This run uses the IHP SG13G2 PDK with a modified .lib file. The gates' delay, capacitance and power values were changed, so the results differ from those of the original IHP SG13G2. The other PDK files (.lef, .gds, wire RC) are unchanged.

<file path="config.mk">
export PLATFORM = ihp-sg13g2
export DESIGN_NAME = prog_loader
export DESIGN_NICKNAME = d
export VERILOG_FILES = /design/src/rtl/prog_loader.sv
export SDC_FILE = /design/constraint.sdc
export NUM_CORES = 1
export LEC_CHECK = 0
export ABC_CLOCK_PERIOD_IN_PS = 2260
export BUFFER_PORTS_ARGS = -buffer_cell sg13g2_buf_2
export CORE_MARGIN = 20
export CORE_UTILIZATION = 48
export DETAILED_ROUTE_END_ITERATION = 7
export LIB_FILES = /design/modified/sg13g2_stdcell_typ_1p20V_25C.lib
export PLACE_DENSITY = 0.74
export RECOVER_POWER = 100
export SLEW_MARGIN = 0
export SYNTH_ARGS = -nofsm -noshare
export SYNTH_HDL_FRONTEND = slang
export SYNTH_SLANG_ARGS = --single-unit
</file>
<file path="constraint.sdc">
create_clock -name clock -period 2.26 [get_ports clock]
set_clock_uncertainty 0.15 [all_clocks]
set_input_delay 0.226 -clock clock [delete_from_list [all_inputs] [get_ports clock]]
set_output_delay 0.226 -clock clock [all_outputs]
set_load 0.05 [all_outputs]
</file>
<file path="src/rtl/prog_loader.sv">
// Program-memory loader: assembles big-endian 32-bit words from a byte stream and
// writes them from address 0 upward. Optional checksum stage: PROG_LOADER_CSUM_EN.
`timescale 1ns/1ps

module prog_loader #(
    parameter int unsigned ADDR_W = 8,
    parameter int unsigned WORD_W = 32
) (
    input  logic              clock,
    input  logic              rst_n,
    input  logic              start,
    input  logic [7:0]        byte_in,
    input  logic              byte_valid,
    output logic              byte_ready,
    output logic              pm_we,
    output logic [ADDR_W-1:0] pm_addr,
    output logic [WORD_W-1:0] pm_wdata,
    output logic              cpu_hold,
    output logic              done,
    output logic              err,
    output logic [ADDR_W-1:0] word_count
);

    localparam int unsigned SHIFT_W = WORD_W - 8;

`ifdef PROG_LOADER_CSUM_EN
    typedef enum logic [2:0] {S_IDLE, S_LEN, S_DATA, S_WRITE, S_CSUM, S_DONE} state_e;
`else
    typedef enum logic [2:0] {S_IDLE, S_LEN, S_DATA, S_WRITE, S_DONE} state_e;
`endif

    state_e              state_q, state_d;
    logic [ADDR_W-1:0]   len_q, len_d;
    logic [ADDR_W-1:0]   idx_q, idx_d;
    logic [ADDR_W-1:0]   count_q, count_d;
    logic [1:0]          bcnt_q, bcnt_d;
    logic [SHIFT_W-1:0]  word_q, word_d;
    logic                ready_q, ready_d;
    logic                we_q, we_d;
    logic [ADDR_W-1:0]   addr_q, addr_d;
    logic [WORD_W-1:0]   wdata_q, wdata_d;
    logic                hold_q, hold_d;
    logic                done_q, done_d;
`ifdef PROG_LOADER_CSUM_EN
    logic [7:0]          csum_q, csum_d;
    logic                err_q, err_d;
`endif
    logic                xfer_c;
    logic [ADDR_W-1:0]   len_in_c;

    assign xfer_c   = byte_valid & ready_q;
    assign len_in_c = ADDR_W'(byte_in);

    // Next-state and next-output computation
    always_comb begin
        state_d = state_q;
        len_d   = len_q;
        idx_d   = idx_q;
        count_d = count_q;
        bcnt_d  = bcnt_q;
        word_d  = word_q;
        addr_d  = addr_q;
        wdata_d = wdata_q;
`ifdef PROG_LOADER_CSUM_EN
        csum_d  = csum_q;
        err_d   = err_q;
`endif

        case (state_q)
            S_IDLE: begin
                if (start) begin
                    state_d = S_LEN;
                    idx_d   = '0;
                    count_d = '0;
                    bcnt_d  = 2'd0;
`ifdef PROG_LOADER_CSUM_EN
                    csum_d  = 8'h00;
                    err_d   = 1'b0;
`endif
                end
            end
            S_LEN: begin
                if (xfer_c) begin
                    len_d  = len_in_c;
                    bcnt_d = 2'd0;
`ifdef PROG_LOADER_CSUM_EN
                    csum_d = csum_q ^ byte_in;
                    state_d = (len_in_c == '0) ? S_CSUM : S_DATA;
`else
                    state_d = (len_in_c == '0) ? S_DONE : S_DATA;
`endif
                end
            end
            S_DATA: begin
                if (xfer_c) begin
                    word_d = {word_q[SHIFT_W-9:0], byte_in};
                    bcnt_d = bcnt_q + 2'd1;
`ifdef PROG_LOADER_CSUM_EN
                    csum_d = csum_q ^ byte_in;
`endif
                    if (bcnt_q == 2'd3) begin
                        state_d = S_WRITE;
                        addr_d  = idx_q;
                        wdata_d = {word_q, byte_in};
                    end
                end
            end
            S_WRITE: begin
                idx_d   = idx_q + ADDR_W'(1);
                count_d = count_q + ADDR_W'(1);
                if (idx_d == len_q) begin
`ifdef PROG_LOADER_CSUM_EN
                    state_d = S_CSUM;
`else
                    state_d = S_DONE;
`endif
                end else begin
                    state_d = S_DATA;
                end
            end
`ifdef PROG_LOADER_CSUM_EN
            S_CSUM: begin
                if (xfer_c) begin
                    err_d   = (byte_in != csum_q);
                    state_d = S_DONE;
                end
            end
`endif
            S_DONE: begin
                state_d = S_IDLE;
            end
            default: begin
                state_d = S_IDLE;
            end
        endcase

        // Registered outputs are a function of the state being entered
`ifdef PROG_LOADER_CSUM_EN
        ready_d = (state_d == S_LEN) || (state_d == S_DATA) || (state_d == S_CSUM);
        hold_d  = (state_d == S_LEN) || (state_d == S_DATA) || (state_d == S_WRITE) ||
                  (state_d == S_CSUM);
`else
        ready_d = (state_d == S_LEN) || (state_d == S_DATA);
        hold_d  = (state_d == S_LEN) || (state_d == S_DATA) || (state_d == S_WRITE);
`endif
        we_d    = (state_d == S_WRITE);
        done_d  = (state_d == S_DONE);
    end

    always_ff @(posedge clock or negedge rst_n) begin
        if (!rst_n) begin
            state_q <= S_IDLE;
            len_q   <= '0;
            idx_q   <= '0;
            count_q <= '0;
            bcnt_q  <= 2'd0;
            word_q  <= '0;
            ready_q <= 1'b0;
            we_q    <= 1'b0;
            addr_q  <= '0;
            wdata_q <= '0;
            hold_q  <= 1'b0;
            done_q  <= 1'b0;
`ifdef PROG_LOADER_CSUM_EN
            csum_q  <= 8'h00;
            err_q   <= 1'b0;
`endif
        end else begin
            state_q <= state_d;
            len_q   <= len_d;
            idx_q   <= idx_d;
            count_q <= count_d;
            bcnt_q  <= bcnt_d;
            word_q  <= word_d;
            ready_q <= ready_d;
            we_q    <= we_d;
            addr_q  <= addr_d;
            wdata_q <= wdata_d;
            hold_q  <= hold_d;
            done_q  <= done_d;
`ifdef PROG_LOADER_CSUM_EN
            csum_q  <= csum_d;
            err_q   <= err_d;
`endif
        end
    end

    assign byte_ready = ready_q;
    assign pm_we      = we_q;
    assign pm_addr    = addr_q;
    assign pm_wdata   = wdata_q;
    assign cpu_hold   = hold_q;
    assign done       = done_q;
    assign word_count = count_q;
`ifdef PROG_LOADER_CSUM_EN
    assign err        = err_q;
`else
    assign err        = 1'b0;
`endif

endmodule
</file>
<file path="ihp-sg13g2_excerpts/config.mk">
# From ihp-sg13g2/config.mk (excerpt)
# A value set with ?= is a default, which the design's own settings replace.
export DONT_USE_CELLS += \
sg13g2_lgcp_1 \
sg13g2_sighold \
sg13g2_slgcp_1 \
sg13g2_dfrbp_2
export MIN_ROUTING_LAYER    ?= Metal2
export MAX_ROUTING_LAYER    ?= Metal5
</file>
<file path="ihp-sg13g2_excerpts/tech.lef">
# From ihp-sg13g2/lef/sg13g2_tech.lef (excerpt)
LAYER Metal2
  TYPE ROUTING ;
  DIRECTION VERTICAL ;
  PITCH 0.48 ;
  WIDTH 0.20 ;
END Metal2
LAYER Metal3
  TYPE ROUTING ;
  DIRECTION HORIZONTAL ;
  PITCH 0.42 ;
  WIDTH 0.20 ;
END Metal3
LAYER Metal4
  TYPE ROUTING ;
  DIRECTION VERTICAL ;
  PITCH 0.48 ;
  WIDTH 0.20 ;
END Metal4
LAYER Metal5
  TYPE ROUTING ;
  DIRECTION HORIZONTAL ;
  PITCH 0.42 ;
  WIDTH 0.20 ;
END Metal5
# From ihp-sg13g2/lef/sg13g2_stdcell.lef (excerpt)
SITE CoreSite
  CLASS CORE ;
  SIZE 0.48 BY 3.78 ;
END CoreSite
</file>
<file path="ihp-sg13g2_excerpts/setRC.tcl">
# From ihp-sg13g2/setRC.tcl (excerpt)
# kohm/um and pF/um, for estimates until the routed wires are extracted.
set_layer_rc -layer Metal2 -resistance 2.53519E-03 -capacitance 1.69121E-04
set_layer_rc -layer Metal3 -resistance 1.54329E-03 -capacitance 1.82832E-04
set_layer_rc -layer Metal4 -resistance 6.31424E-04 -capacitance 1.66454E-04
set_layer_rc -layer Metal5 -resistance 6.84051E-04 -capacitance 8.57431E-05
set_wire_rc -signal -resistance 2.07259E-03 -capacitance 1.73072E-04
set_wire_rc -clock -resistance 2.48603E-03 -capacitance 1.44812E-04
</file>
<file path="ihp-sg13g2_excerpts/modified/cells.lib">
/* modified .lib: these are not the original PDK's values */
/* Excerpt of the modified library that the flow read. It holds, for a selection of cell families,
   the type with the most total area after synthesis of run 1. It also covers part of the worst
   setup path after synthesis of run 1. Delay tables are given for some arcs of that path, cut to
   the rows and columns near its slews and loads. Where several tables fit an arc's edges, the
   slowest sets its delay; tables that set no delay on this path are left out. The other tables are
   samples, cut to their first index points. Other cells, attributes and tables are omitted. */
/* /design/modified/sg13g2_stdcell_typ_1p20V_25C.lib (modified) */
library (sg13g2_stdcell_typ_1p20V_25C) {
  delay_model : table_lookup;
  capacitive_load_unit (1,pf);
  leakage_power_unit : "1pW";
  time_unit : "1ns";
  voltage_unit : "1V";
  nom_voltage : 1.2;
  power_lut_template (POWER_7x7ds1) {
    variable_1 : input_transition_time;
    variable_2 : total_output_net_capacitance;
  }
  lu_table_template (TIMING_DELAY_7x7ds1) {
    variable_1 : input_net_transition;
    variable_2 : total_output_net_capacitance;
  }
  power_lut_template (passive_POWER_7x1ds1) {
    variable_1 : input_transition_time;
  }
  cell (sg13g2_a21oi_1) {
    area : 9.072;
    cell_leakage_power : 88.1473;
    pin (Y) {
      direction : "output";
      function : "!((A1*A2)+B1)";
      timing () {
        related_pin : "A1";
        timing_sense : negative_unate;
        timing_type : combinational;
        cell_rise (TIMING_DELAY_7x7ds1) {
          index_1 ("0.0186, 0.0966");
          index_2 ("0.001, 0.0234");
          values ( \
            "0.0450338, 0.171555", \
            "0.0697419, 0.202716" \
          );
        }
      }
    }
    pin (A1) {
      direction : "input";
      capacitance : 0.00364684;
    }
    pin (A2) {
      direction : "input";
      capacitance : 0.00368988;
    }
    pin (B1) {
      direction : "input";
      capacitance : 0.00348273;
    }
  }
  cell (sg13g2_and2_1) {
    area : 9.072;
    cell_leakage_power : 191.278;
    pin (X) {
      direction : "output";
      function : "(A*B)";
      timing () {
        related_pin : "A";
        timing_sense : positive_unate;
        timing_type : combinational;
        cell_rise (TIMING_DELAY_7x7ds1) {
          index_1 ("0.0186, 0.0966");
          index_2 ("0.001, 0.0234");
          values ( \
            "0.101435, 0.206675", \
            "0.150685, 0.257415" \
          );
        }
      }
    }
    pin (A) {
      direction : "input";
      capacitance : 0.00266969;
    }
    pin (B) {
      direction : "input";
      capacitance : 0.00266293;
    }
  }
  cell (sg13g2_buf_16) {
    area : 45.36;
    cell_leakage_power : 900.504;
    pin (X) {
      direction : "output";
      function : "A";
      timing () {
        related_pin : "A";
        timing_sense : positive_unate;
        timing_type : combinational;
        cell_rise (TIMING_DELAY_7x7ds1) {
          index_1 ("0.0186, 0.0966, 0.174");
          index_2 ("0.001, 0.3744");
          values ( \
            "0.0822753, 0.191015", \
            "0.137607, 0.248101", \
            "0.173498, 0.286956" \
          );
        }
      }
    }
    pin (A) {
      direction : "input";
      capacitance : 0.0247224;
    }
  }
  cell (sg13g2_dfrbpq_1) {
    area : 48.9888;
    cell_leakage_power : 587.093;
    pin (Q) {
      direction : "output";
      function : "IQ";
      timing () {
        related_pin : "CLK";
        timing_sense : non_unate;
        timing_type : rising_edge;
        cell_fall (TIMING_DELAY_7x7ds1) {
          index_1 ("0.0186, 0.0966");
          index_2 ("0.0648, 0.108, 0.18");
          values ( \
            "0.376074, 0.495566, 0.694316", \
            "0.423376, 0.54268, 0.742006" \
          );
        }
      }
    }
    pin (CLK) {
      direction : "input";
      capacitance : 0.00382216;
      internal_power () {
        rise_power (passive_POWER_7x1ds1) {
          index_1 ("0.0186, 0.0966");
          values ( \
            "0.0144713, 0.0139653" \
          );
        }
      }
    }
    pin (D) {
      direction : "input";
      capacitance : 0.00195908;
    }
    pin (RESET_B) {
      direction : "input";
      capacitance : 0.00701959;
    }
    ff (IQ,IQN) {
      clear : "RESET_B'";
      clocked_on : "CLK";
      next_state : "D";
    }
  }
  cell (sg13g2_inv_1) {
    area : 5.4432;
    cell_leakage_power : 59.853;
    pin (Y) {
      direction : "output";
      function : "!(A)";
      timing () {
        related_pin : "A";
        timing_sense : negative_unate;
        timing_type : combinational;
        cell_rise (TIMING_DELAY_7x7ds1) {
          index_1 ("0.0186, 0.0966, 0.174");
          index_2 ("0.001, 0.0234, 0.039");
          values ( \
            "0.0183026, 0.0755582, 0.114042", \
            "0.0354517, 0.113367, 0.153384", \
            "0.0440188, 0.143317, 0.188001" \
          );
        }
      }
    }
    pin (A) {
      direction : "input";
      capacitance : 0.00309685;
    }
  }
  cell (sg13g2_mux2_1) {
    area : 18.144;
    cell_leakage_power : 243.876;
    pin (X) {
      direction : "output";
      function : "(!S*A0)+(S*A1)";
      timing () {
        related_pin : "S";
        timing_sense : negative_unate;
        timing_type : combinational;
        when : "(A0 * !A1)";
        cell_fall (TIMING_DELAY_7x7ds1) {
          index_1 ("0.0186, 0.0966");
          index_2 ("0.001, 0.0234, 0.039");
          values ( \
            "0.139993, 0.206731, 0.243219", \
            "0.173712, 0.240377, 0.276988" \
          );
        }
      }
      internal_power () {
        related_pin : "S";
        rise_power (POWER_7x7ds1) {
          index_1 ("0.0186, 0.0966, 0.174");
          index_2 ("0.001, 0.0234, 0.039");
          values ( \
            "0.00953061, 0.00993024, 0.00995911", \
            "0.0094347, 0.00981407, 0.00987539", \
            "0.00940194, 0.00970697, 0.00977165" \
          );
        }
      }
    }
    pin (A0) {
      direction : "input";
      capacitance : 0.0040596;
    }
    pin (A1) {
      direction : "input";
      capacitance : 0.00421153;
    }
    pin (S) {
      direction : "input";
      capacitance : 0.00737345;
    }
  }
  cell (sg13g2_nand2_1) {
    area : 7.2576;
    cell_leakage_power : 95.0574;
    pin (Y) {
      direction : "output";
      function : "!(A*B)";
    }
    pin (A) {
      direction : "input";
      capacitance : 0.0034054;
    }
    pin (B) {
      direction : "input";
      capacitance : 0.00351418;
    }
  }
  cell (sg13g2_nand2_2) {
    area : 10.8864;
    pin (Y) {
      direction : "output";
      function : "!(A*B)";
      timing () {
        related_pin : "B";
        timing_sense : negative_unate;
        timing_type : combinational;
        cell_fall (TIMING_DELAY_7x7ds1) {
          index_1 ("0.0966, 0.174, 0.3294");
          index_2 ("0.001, 0.0468, 0.078");
          values ( \
            "0.0585026, 0.173556, 0.242108", \
            "0.0721408, 0.205737, 0.277395", \
            "0.0891865, 0.258571, 0.338831" \
          );
        }
      }
    }
    pin (A) {
      direction : "input";
      capacitance : 0.00659811;
    }
    pin (B) {
      direction : "input";
      capacitance : 0.00674149;
    }
  }
  cell (sg13g2_nor2_1) {
    area : 7.2576;
    cell_leakage_power : 98.679;
    pin (Y) {
      direction : "output";
      function : "!(A+B)";
    }
    pin (A) {
      direction : "input";
      capacitance : 0.00294946;
    }
    pin (B) {
      direction : "input";
      capacitance : 0.00283149;
    }
  }
  cell (sg13g2_nor3_2) {
    area : 16.3296;
    pin (Y) {
      direction : "output";
      function : "!(A+B+C)";
      timing () {
        related_pin : "C";
        timing_sense : negative_unate;
        timing_type : combinational;
        cell_rise (TIMING_DELAY_7x7ds1) {
          index_1 ("0.0186, 0.0966");
          index_2 ("0.001, 0.0468");
          values ( \
            "0.0763915, 0.418318", \
            "0.11472, 0.466684" \
          );
        }
      }
    }
    pin (A) {
      direction : "input";
      capacitance : 0.0055869;
    }
    pin (B) {
      direction : "input";
      capacitance : 0.00557925;
    }
    pin (C) {
      direction : "input";
      capacitance : 0.00540469;
    }
  }
  cell (sg13g2_o21ai_1) {
    area : 9.072;
    cell_leakage_power : 117.775;
    pin (Y) {
      direction : "output";
      function : "!((A1+A2)*B1)";
      timing () {
        related_pin : "A1";
        timing_sense : negative_unate;
        timing_type : combinational;
        cell_rise (TIMING_DELAY_7x7ds1) {
          index_1 ("0.0186, 0.0966");
          index_2 ("0.001, 0.0234");
          values ( \
            "0.0862255, 0.288479", \
            "0.122999, 0.330281" \
          );
        }
      }
      internal_power () {
        related_pin : "B1";
        rise_power (POWER_7x7ds1) {
          index_1 ("0.0186, 0.0966, 0.174");
          index_2 ("0.001, 0.0234");
          values ( \
            "0.00269278, 0.00350936", \
            "0.00244892, 0.00313407", \
            "0.00268468, 0.00290406" \
          );
        }
      }
    }
    pin (A1) {
      direction : "input";
      capacitance : 0.00465274;
    }
    pin (A2) {
      direction : "input";
      capacitance : 0.00461003;
    }
    pin (B1) {
      direction : "input";
      capacitance : 0.00442929;
    }
  }
  cell (sg13g2_or2_1) {
    area : 9.072;
    cell_leakage_power : 159.704;
    pin (X) {
      direction : "output";
      function : "(A+B)";
      timing () {
        related_pin : "A";
        timing_sense : positive_unate;
        timing_type : combinational;
        cell_fall (TIMING_DELAY_7x7ds1) {
          index_1 ("0.0186, 0.0966");
          index_2 ("0.001, 0.0234");
          values ( \
            "0.0945829, 0.160524", \
            "0.12453, 0.191309" \
          );
        }
      }
    }
    pin (A) {
      direction : "input";
      capacitance : 0.00264156;
    }
    pin (B) {
      direction : "input";
      capacitance : 0.00245792;
    }
  }
  cell (sg13g2_tielo) {
    area : 7.2576;
    cell_leakage_power : 37.6012;
    pin (L_LO) {
      direction : "output";
      function : "0";
    }
  }
  cell (sg13g2_xnor2_1) {
    area : 14.5152;
    cell_leakage_power : 183.081;
    pin (Y) {
      direction : "output";
      function : "!(A^B)";
      timing () {
        related_pin : "A";
        timing_sense : non_unate;
        timing_type : combinational;
        cell_rise (TIMING_DELAY_7x7ds1) {
          index_1 ("0.0186, 0.0966, 0.174");
          index_2 ("0.001, 0.0234, 0.039");
          values ( \
            "0.0663632, 0.227426, 0.337143", \
            "0.0999641, 0.266671, 0.376832", \
            "0.120838, 0.300568, 0.41168" \
          );
        }
      }
    }
    pin (A) {
      direction : "input";
      capacitance : 0.00640884;
    }
    pin (B) {
      direction : "input";
      capacitance : 0.00580067;
    }
  }
}
</file>
The following results are with the modified .lib, not the original.
======== Use of the excerpt's cells after synthesis of run 1 ========
cells by type
  cell type         count  area of all instances (sq um)
  dfrbpq_1          96     4702.9
  mux2_1            73     1324.5
  o21ai_1           23     208.7
  buf_16            4      181.4
  nand2_1           17     123.4
  nor2_1            15     108.9
  a21oi_1           11     99.8
  xnor2_1           6      87.1
  inv_1             9      49.0
  nor3_2            3      49.0
  or2_1             4      36.3
  and2_1            3      27.2
  nand2_2           1      10.9
  tielo             1      7.3
  other types (15)  52     542.5
  total             318    7558.8

======== Slew, load and delay along the worst setup path after synthesis of run 1 ========
Ideal clock, no wire load.
start of the path
  path type ............................... register to register
  launch clock arrival .................... 0.0000 ns
arcs
  cell type  pins      edge in and out  input transition (ns)  fanout  output load (pF)  cell delay (ns)  arrival at the output (ns)
  dfrbpq_1   CLK to Q  rise to fall     0.0000                 7       0.0728            0.3870           0.3870
  nor2_2     A to Y    fall to rise     0.2826                 4       0.0181            0.2683           0.6554
  nand2_2    B to Y    rise to fall     0.2015                 3       0.0088            0.0989           0.7542
  or2_1      A to X    fall to fall     0.0652                 1       0.0051            0.1248           0.8790
  buf_4      A to X    fall to fall     0.0362                 8       0.0482            0.1525           1.0315
  nor3_2     C to Y    fall to rise     0.0751                 1       0.0126            0.1928           1.2244
  buf_8      A to X    rise to rise     0.2000                 7       0.1229            0.2564           1.4808
  buf_16     A to X    rise to rise     0.1145                 10      0.0744            0.1678           1.6486
  mux2_1     S to X    rise to fall     0.0534                 1       0.0020            0.1579           1.8065
end of the path
  arrival time ............................ 1.8065 ns
  required time ........................... 1.9540 ns
  slack ................................... 0.1475 ns

The following results are with the modified .lib, not the original.
==> results.txt, run 1 <==
The count of routing violations after the opening detailed-route iteration is 155. The total track usage came out at 6.22%. The via count of the first global-routing pass was 2,918. The worst pin sits at a relative slew slack of 82.0%. After synthesis, the share of cell area in mux cells is 17.5%. The final hold violation count is 0. The floorplan has 32 rows. The total standard cell area after synthesis is 7560 µm².

The post-synthesis share of cell area spent on and, or, nand and nor gates came out at 9.29%. The clock-pin slew on the worst setup and hold paths came out at 0.07 ns. Of the total synthesized cell area, the portion taken by XOR and XNOR cells is 1.15%.

Summed over all cells, the static leakage comes to 335 nW. STA classifies the critical path startpoint as a flop. The detailed-router iteration count before antenna repair came out at 4. Once layout is complete, the utilization of the core stands at 56.8%. The most critical setup path has its startpoint at state_q[1]. Counting every sink on the clock net gives 96.

In the final layout, flip-flops and latches occupy 4700 µm². In this run the number of H-tree levels came out at 4. The routed via count divided by cell count came out at 6.20. From left edge to right edge, the die measures 165 µm. Entering global routing, the biggest net connects 17 pins.

Summed over all instances, the cell type with the most area after synthesis is sg13g2_dfrbpq_1. The wire length of the first global-routing pass is 18.9 mm. The fraction of layout instances using a drive strength above 1 came out at 8.78%. In this run the worst hold path is classified as flop to flop. The dominant combinational cell family by area after synthesis is multiplexers. The maximum ir drop on the vdd rail came out at 8.56 mV. The worst setup path is of the flop to flop kind. The final cycle utilization of the critical path came out at 93.5%. The area share of the largest cell type after synthesis is 62.2%. The clock passes through at most 2 buffers. The final reports fail on fanout limit. The tapcell count came out at 0. The tree is rooted in a sg13g2_buf_4. The post-synthesis area per instance came out at 23.8 µm². For the pin with the worst max-slew slack, the measured transition is 0.452 ns.

The post-detailed-route wirelength per cell is 28.4 µm. The max-slew violation count is 0. The endpoint arrival time on the critical path is 2.40 ns. For this configuration, the core starts out at a cell density of 49.9%. Clock latency on the worst-skew pair, taken at its later pin, is 0.62 ns. The fill cell total of the finished layout came out at 781. In this run the most critical hold path is launched from pm_addr[1]. The area growth from synthesis to final layout came out at 13.9%. Timing would allow up to 0.473 GHz. The total DRC errors in the routed layout is 0.

Of all nets on the critical path, the largest fanout is 7. Setup violations remaining at the end of the flow were counted as 0. From bottom edge to top edge, the die measures 165 µm. The area taken by multi-input logic gates is 2530 µm². The run finished, with violations left.

The synthesis warning total came out at 1. Power spread over the standard cell area amounts to 730 nW/µm². Sequential cells were found to cover 62.2% of the synthesized design area. The number of antenna repair diodes came out at 0.

After legalization and detailed placement, the total HPWL measured 9.48 mm. At the end of the flow, the number of nets in the layout was 447. The worst register-to-register path begins at state_q[1]. At the worst endpoint, the required time is 2.55 ns.

The netlist uses 29 different library cells. The tool flagged a number of max-cap violations equal to 0. The synthesized netlist devotes 5.45% of its cell area to compound gates.

The area of the placeable core is 15,200 µm². TritonCTS built the clock tree. Across all register-to-register paths, the minimum setup slack is 0.15 ns. The post-synthesis net count is 330. Subtracting the final worst setup slack from the clock period gives 2.11 ns.

The I/O pin count came out at 65. The TritonCTS buffer count came out at 17. The congestion estimate from routability-driven global placement came to 0.525. The max-fanout violation count came out at 1.

The worst setup path is captured at a flop. Synthesis produced 318 cells. The count of input and output buffers came out at 63. Summed over all layers, the routed wires come to 12.3 mm. The setup TNS is 0 ns. The remaining global-route overflow is 0. The number of flip-flops and latches in the synthesized netlist is 96. In this run the post-CTS setup repair buffer count came out at 0. The number of antenna violations at the first check in global routing is 0.

Setup repair after global routing left no endpoint under its margin. In this run the remaining antenna-violating nets after routing total 0. The die area is 27,400 µm². Sorting the synthesized cells by area gives the leading types as sg13g2_dfrbpq_1 (62%), sg13g2_mux2_1 (18%), sg13g2_o21ai_1 (2.8%).

The total number of vias is 2,683.
## final cells by class
cell class	instances	share of cell area, %
inverters	9	0.569
tie cells	1	0.0843
multi-input cells	199	29.3
clock buffers	17	4.55
repair buffers	111	10.9
flip-flops and latches	96	54.6
## timing repair
item	4_1_cts	5_1_grt
hold buffers	11	0
gates resized for setup	0	0
endpoints found under the hold margin	32	0
## power breakdown
group	internal, W	switching (W)
clock network	0.000659	0.000493
registers	0.00380	0.000283
logic	0.000468	0.000581
total	0.00493	0.00136
## worst max-delay path, stage by stage, from the launching register on
cell	delay, ns
sg13g2_dfrbpq_1	0.32
sg13g2_buf_1	0.20
sg13g2_nor4_1	0.30
sg13g2_buf_1	0.35
sg13g2_buf_1	0.41
sg13g2_nand2_1	0.14
sg13g2_o21ai_1	0.07
## flip-flops by register name, summed over array words and instances (netlist names)
name,cells
idx_q,8
word_q,24
bcnt_q,2
len_q,8
done,1
byte_ready,1
pm_we,1
pm_addr,8
cpu_hold,1
pm_wdata,32
state_q,2
word_count,8
## per-layer routing
layer	GRT usage, %	part of all wire (%)	vias up	wire length, µm
Metal5	0	0	-	0
Metal3	9.95	44	35	5410
Metal2	15.5	55	1217	6760
Metal4	0	0.90	0	110
Metal1	-	-	1431	-
## path summary, 6_finish.rpt
kind,end,cells past startpoint
worst max-delay path,len_q[0],6
worst min-delay path,pm_addr[1],1
worst max register to register,len_q[0],6
worst min register to register,pm_addr[1],1
max in group asynchronous,pm_wdata[20],4
min in group asynchronous,word_count[4],2
## placed cells by master, fill, tap and decap left out, types with 13 or more instances in the layout
master / synthesis / final
sg13g2_buf_2: 2 / 16
sg13g2_mux2_1: 73 / 73
sg13g2_nand2_1: 17 / 17
sg13g2_buf_1: 5 / 84
sg13g2_dfrbpq_1: 96 / 96
sg13g2_nand3_1: 13 / 13
sg13g2_nor2_1: 15 / 15
sg13g2_o21ai_1: 23 / 23
sg13g2_buf_8: 1 / 16
## stage by stage
stage	total power [W]	area [µm²]	cells	worst slack (ns)	hold slack [ns]
5_1_grt	0.00649	8610	433	0.0159	0.257
3_3_place_gp	0.00518	8160	405	0.254	0.226
6_report	0.00628	8610	433	0.147	0.246
3_5_place_dp	0.00523	8160	405	0.159	0.228
4_1_cts	0.00636	8740	433	0.142	0.252
2_1_floorplan	0.00488	7560	318	0.147	0.197
## cells in the mapped netlist
master and number:
sg13g2_nand3_1 13, sg13g2_nor2b_1 1, sg13g2_o21ai_1 23, sg13g2_nand2_2 1, sg13g2_and2_1 3, sg13g2_buf_2 2, sg13g2_nand2b_1 3, sg13g2_nand4_1 4
sg13g2_xnor2_1 6, sg13g2_nor4_1 5, sg13g2_dfrbpq_1 96, sg13g2_a21o_1 5, sg13g2_buf_16 4, sg13g2_nand2_1 17, sg13g2_nor3_1 5, sg13g2_buf_8 1
sg13g2_or2_1 4, sg13g2_a22oi_1 1, sg13g2_a221oi_1 2, sg13g2_nor2_2 1, sg13g2_nor3_2 3, sg13g2_inv_1 9, sg13g2_nand3b_1 3, sg13g2_a21oi_1 11
sg13g2_buf_1 5, sg13g2_buf_4 1, sg13g2_mux2_1 73, sg13g2_nor2_1 15, sg13g2_tielo 1
## logic make-up after synthesis
| logic type | count (synthesis) |
|---|---|
| simple gates | 78 |
| compound gates | 42 |
| xor+xnor | 6 |
| buf+inv | 22 |
| other cells | 1 |
| flops | 96 |
| mux | 73 |
(Power assumes the default switching activity.)
==> inputs of run 2 (changes only) <==
==> constraint.sdc (replaced) <==
create_clock -name clock -period 2.26 [get_ports clock]
set_clock_uncertainty 0.15 [all_clocks]
set_input_delay 0.113 -clock clock [delete_from_list [all_inputs] [get_ports clock]]
set_output_delay 0.113 -clock clock [all_outputs]
set_load 0.05 [all_outputs]
The following results are with the modified .lib, not the original.
==> run 2 against run 1 <==
The run still ends with fanout limit unresolved. First-iteration DRC count down 15%. Design area up 0.55%. Count of clock-buffer cells in the layout unchanged. Power about the same.
==> results.txt, run 2 (synthesized netlist as in run 1, its figures left out) <==
The length in cells of the worst reg-to-reg path came out at 7. The total DRC errors in the routed layout is 0. The post-detailed-route wirelength per cell is 28.1 µm. The combined flip-flop and latch cell area is 4700 µm².

The commonest non-fill, non-tap cell in the layout is sg13g2_dfrbpq_1. The endpoint identified for the worst register-to-register timing path is pm_wdata[14]. The count of routing violations after the opening detailed-route iteration came out at 131. The deepest level of the CTS H-tree is 4.

The fraction of layout instances using a drive strength above 1 came out at 8.76%. The routed via count divided by cell count came out at 6.11. The setup TNS is 0 ns. The CTS tree is built. The die area came out at 27,400 µm². The fill cell total of the finished layout is 771.

The worst setup path is of the flop to flop kind. The placed wire-length estimate after detailed placement is 9.25 mm. STA classifies the critical path endpoint as a flop. The first global-routing pass estimated 19.5 mm of wire. The count of input and output buffers is 63. The area growth from synthesis to final layout came out at 14.5%. The number of antenna violations at the first check in global routing was 0.

The die outline height is 165 µm. STA puts the critical path data arrival time at 2.44 ns. The setup fix buffers added after clock tree synthesis is 0. For the pin with the worst max-slew slack, the measured transition is 0.456 ns.

The total track usage came out at 6.37%. Tracing the worst setup path back leads to its startpoint at done. The final reports fail on fanout limit.

The max-fanout violation count is 1. In this run the power density over the cells is 726 nW/µm². The worst-case register-to-register setup slack came out at 0.15 ns. The max-slew headroom at the worst pin is 81.8%. The final cycle utilization of the critical path is 93.3%.

The multi-input combinational cells in the finished layout cover a total of 2530 µm². After clock tree synthesis, the clock-pin slew on the worst setup and hold paths is 0.07 ns. Of all nets on the critical path, the largest fanout is 8. The flow ran to the end, but the final reports show violations. The data required time at the worst endpoint is 2.59 ns. The path type of the worst min-delay path is input pin to flop. In this run the critical register-to-register path is launched from done. The cell row count is 32. 65 I/O pins were placed. IR analysis of the VDD net gives a maximum drop of 7.18 mV. The horizontal die dimension came out at 165 µm.

Setup repair after global routing left no endpoint under its margin. The number of antenna repair diodes came out at 0. The clock network latency to the later pin of the worst-skew pair came out at 0.62 ns. The via count of the first global-routing pass was 2,932. The final routed wirelength across all metal layers is 12.2 mm. The area of the placeable core came out at 15,200 µm². The TritonCTS buffer count is 17. The number of flip-flops in the largest register is 32.

The max-slew violation count came out at 0. The placer's final routability congestion estimate is 0.523. The number of maximum-capacitance constraint violations came out at 0. The tapcell count is 0.

The clock tree buffer depth is 2. For this design the static power due to leakage is 335 nW. The library cells used most frequently in the layout, excluding fill and tap cells, are sg13g2_dfrbpq_1 (96), sg13g2_buf_1 (85), sg13g2_mux2_1 (73), sg13g2_o21ai_1 (23), sg13g2_buf_8 (18).

The initial utilization of the core area, before any placement, comes to 49.9%. The capturing instance or port of the critical path is pm_wdata[14]. For this block, the via count after detailed routing is 2,653. STA classifies the critical path startpoint as a flop. Setup violations remaining at the end of the flow were counted as 0.

The end-of-flow core utilization came out at 57.1%. The first detailed-routing pass ran for 4 iterations. The post-detailed-route count of antenna-violating nets came out at 0. The buffer cell driving the clock tree root is sg13g2_buf_4. The minimum clock period is 2.11 ns. The total overflow left after global routing is 0. The final net count is 448. The total clock sinks is 96. Derived from the worst setup path, the maximum achievable clock frequency is 0.474 GHz. The largest net degree at the start of global routing is 17. The final hold violation count is 0.
-- run 2: changes by cell type in the layout (fill, tap and decap cells not counted), sizes merged --
cell | before | now
buf | 117 | 118
-- run 2: stage by stage --
stage                     setup WS, ns  std cells  area, µm²  hold WS, ns  total power, W
after global routing           0.00427        434       8660        0.180         0.00650
after CTS                       0.0744        434       8760        0.172         0.00636
after global placement           0.200        406       8190        0.227         0.00518
final                            0.151        434       8660        0.204         0.00629
after detailed placement        0.0926        406       8190        0.229         0.00522
after floorplan                  0.147        318       7560       0.0843         0.00488
-- run 2: area by class of cell --
| class | instances | area share, % |
|---|---|---|
| sequential | 96 | 54.3 |
| multi-input combinational | 199 | 29.2 |
| timing repair buffer | 112 | 11.3 |
| clock buffer | 17 | 4.53 |
| inverter | 9 | 0.566 |
| tie | 1 | 0.0838 |
-- run 2: where the power goes --
part	switching, W	total (W)	internal, W
sequential	0.000275	0.00407	0.00380
combinational	0.000586	0.00106	0.000469
clock	0.000498	0.00116	0.000660
-- run 2: timing repair --
action                     4_1_cts  5_1_grt
gates resized for setup          0        3
hold buffers                    11        0
hold endpoints to repair        41        0
setup endpoints to repair        0        7
-- run 2: critical path: stages (launching register included) --
cell and delay (ns):
sg13g2_dfrbpq_1 0.31, sg13g2_nor2_2 0.24, sg13g2_nand2_2 0.11, sg13g2_or2_1 0.15, sg13g2_nor3_2 0.29, sg13g2_buf_1 0.33, sg13g2_buf_8 0.22, sg13g2_mux2_1 0.17
-- run 2: worst min path at each step --
stage | startpoint | endpoint | slack (ns) | cells after the start
floorplan | rst_n | bcnt_q[0] | 0.08 | 0
detailed placement | pm_wdata[5] | pm_wdata[5] | 0.23 | 1
finish | byte_in[0] | len_q[0] | 0.20 | 4
global route | byte_in[2] | len_q[2] | 0.18 | 3
global placement | pm_wdata[4] | pm_wdata[4] | 0.23 | 1
CTS | byte_in[0] | len_q[0] | 0.17 | 4
-- run 2: routing by layer --
layer	wire [µm]	GRT usage (%)	share of wire [%]	up-vias
Metal5	0	0	0	-
Metal4	196	0	1.6	0
Metal1	-	-	-	1435
Metal2	6820	16.5	56	1175
Metal3	5170	9.74	42	43
==> inputs of run 3 (changes only) <==
- ABC_CLOCK_PERIOD_IN_PS: 2260 -> 2500
- clock period: 2.26 -> 2.5 ns (I/O delays scaled with it)
The following results are with the modified .lib, not the original.
==> run 3 against run 2 <==
The run still ends with fanout limit unresolved. Global-route usage shrank 0.13 points. Die area did not move. Via count is 1.5% lower. Core utilization decreased by 0.37 points. Power fell by 9.8%. Design area shrank 0.65%.
==> results.txt, run 3 (synthesized netlist as in run 1, its figures left out) <==
The commonest non-fill, non-tap cell in the layout is sg13g2_dfrbpq_1. The maximum clock frequency came out at 0.438 GHz. The detailed-router iteration count before antenna repair came out at 4. The via count of the first global-routing pass is 2,808. The max-slew headroom at the worst pin came out at 81.0%. The floorplan step set the die height to 165 µm. The end-of-flow core utilization came out at 56.8%. The worst setup path is of the flop to flop kind. STA classifies the critical path endpoint as a flop. The die covers 27,400 µm². The number of antenna violations at the first check in global routing was 0.

The horizontal die dimension came out at 165 µm. The count of input and output buffers is 63. The total number of vias came out at 2,613. Data on the critical path is required at its endpoint by 2.84 ns. The count of nets left with antenna violations once routing finished came out at 0. The wire length of the first global-routing pass is 18.8 mm. The post-detailed-route wirelength per cell came out at 27.7 µm. The clock passes through at most 2 buffers.

The count of routing violations after the opening detailed-route iteration is 103. The highest net fanout along the worst path came out at 8. The total track usage is 6.25%.

The number of antenna repair diodes came out at 0. The final net count is 447. The fraction of layout instances using a drive strength above 1 is 7.85%.

The total overflow left after global routing is 0. The post-cts resize count came out at 0. In the routed design, unresolved DRC markers number 0. After layout, the worst setup slack is 0.216 ns. The final cycle utilization of the critical path is 91.4%. The root buffer cell chosen for the clock tree is sg13g2_buf_4. At the later pin of the worst-skew pair, clock insertion delay measures 0.62 ns. The tapcell count came out at 0. The max-slew violation count came out at 0. Entering global routing, the biggest net connects 17 pins.

The area of the placeable core is 15,200 µm². At the pin with the least slew margin, the transition time is 0.476 ns. Setup repair after global routing left no endpoint under its margin. The final hold violation count came out at 0. The final count of negative-setup-slack endpoints is 0. In this run the worst hold path is classified as input pin to flop. The setup TNS came out at 0 ns.

TritonCTS built the clock tree. CTS built an H-tree with a depth of 4. The minimum clock period is 2.28 ns. The total clock sinks came out at 96. The worst setup slack after placement came out at 0.273 ns. The routed via count divided by cell count is 6.03.

The number of maximum-capacitance constraint violations is 0. The cell row count is 32. In this run, CTS created clock tree buffers numbering 17. The power consumption came out at 0.00567 W. The initial core utilization came out at 49.9%.

The max-fanout violation count came out at 1. The leakage component of the power is 334 nW. The final layout contains routed wiring with a total length of 12.0 mm.

The final reports fail on fanout limit. The register with the most flip-flops in the layout has 32 of them. The area growth from synthesis to final layout is 13.8%. The placed wire-length estimate after detailed placement is 9.19 mm. In the layout the commonest cells are sg13g2_dfrbpq_1 (96), sg13g2_buf_1 (87), sg13g2_mux2_1 (73), sg13g2_o21ai_1 (23), sg13g2_nand2_1 (18). The maximum ir drop on the vdd rail came out at 9.28 mV. The flow ran to the end, but the final reports show violations. The endpoint arrival time on the critical path came out at 2.62 ns. The placer's final routability congestion estimate came out at 0.524. The I/O pin count came out at 65. The clock-pin slew on the worst setup and hold paths is 0.07 ns. The kind of start point of the critical path is a flop.

The cell area power density came out at 659 nW/µm².
run 3: cell types whose count changed in the layout (fill, tap and decap cells not counted), sizes merged:
cell	change
buf	-1
run 3: path summary, 6_finish.rpt:
path	start	endpoint	slack (ns)	depth (start not counted)
max in group asynchronous	rst_n	len_q[6]	0.48	5
worst max register to register	done	pm_wdata[19]	0.22	7
worst min register to register	pm_wdata[5]	pm_wdata[5]	0.24	1
worst min-delay path	byte_in[2]	word_q[2]	0.21	3
worst max-delay path	done	pm_wdata[19]	0.22	7
min in group asynchronous	rst_n	word_q[23]	0.39	2
run 3: report_power, final:
group | internal, W | switching, W
Sequential | 0.00343 | 0.000247
Clock | 0.000597 | 0.000451
Combinational | 0.000420 | 0.000524
run 3: metal layers:
layer	routed length (µm)	part of all wire [%]	vias up	GRT usage [%]
Metal3	5220	43	27	9.61
Metal1	-	-	1435	-
Metal4	98	0.82	2	0
Metal5	4	0.033	-	0
Metal2	6700	56	1149	16.1
run 3: what timing repair did:
action | CTS | global route
setup buffers | 0 | 0
hold buffers | 11 | 0
endpoints found under the hold margin | 41 | 0
run 3: worst max-delay path: stages, from the launching register on:
cell             delay [ns]
sg13g2_dfrbpq_1        0.32
sg13g2_nor2_2          0.24
sg13g2_nand2_1         0.14
sg13g2_or2_1           0.16
sg13g2_nor3_2          0.15
sg13g2_buf_1           0.38
sg13g2_buf_2           0.39
sg13g2_mux2_1          0.22
run 3: final cells by class:
type                            count  area (µm²)
Clock buffer                       17         392
Inverter                            9        49.0
Tie cell                            1        7.26
Sequential cell                    96        4700
Timing Repair Buffer              111         929
Multi-Input combinational cell    199        2520
Fill cell                         786        6550
run 3: stage by stage:
| stage | std cells | hold WS, ns | area [µm²] |
|---|---|---|---|
| 2_1_floorplan | 318 | 0.0963 | 7560 |
| 3_3_place_gp | 404 | 0.226 | 8150 |
| 3_5_place_dp | 405 | 0.229 | 8160 |
| 4_1_cts | 433 | 0.181 | 8730 |
| 5_1_grt | 433 | 0.181 | 8600 |
| 6_report | 433 | 0.212 | 8600 |
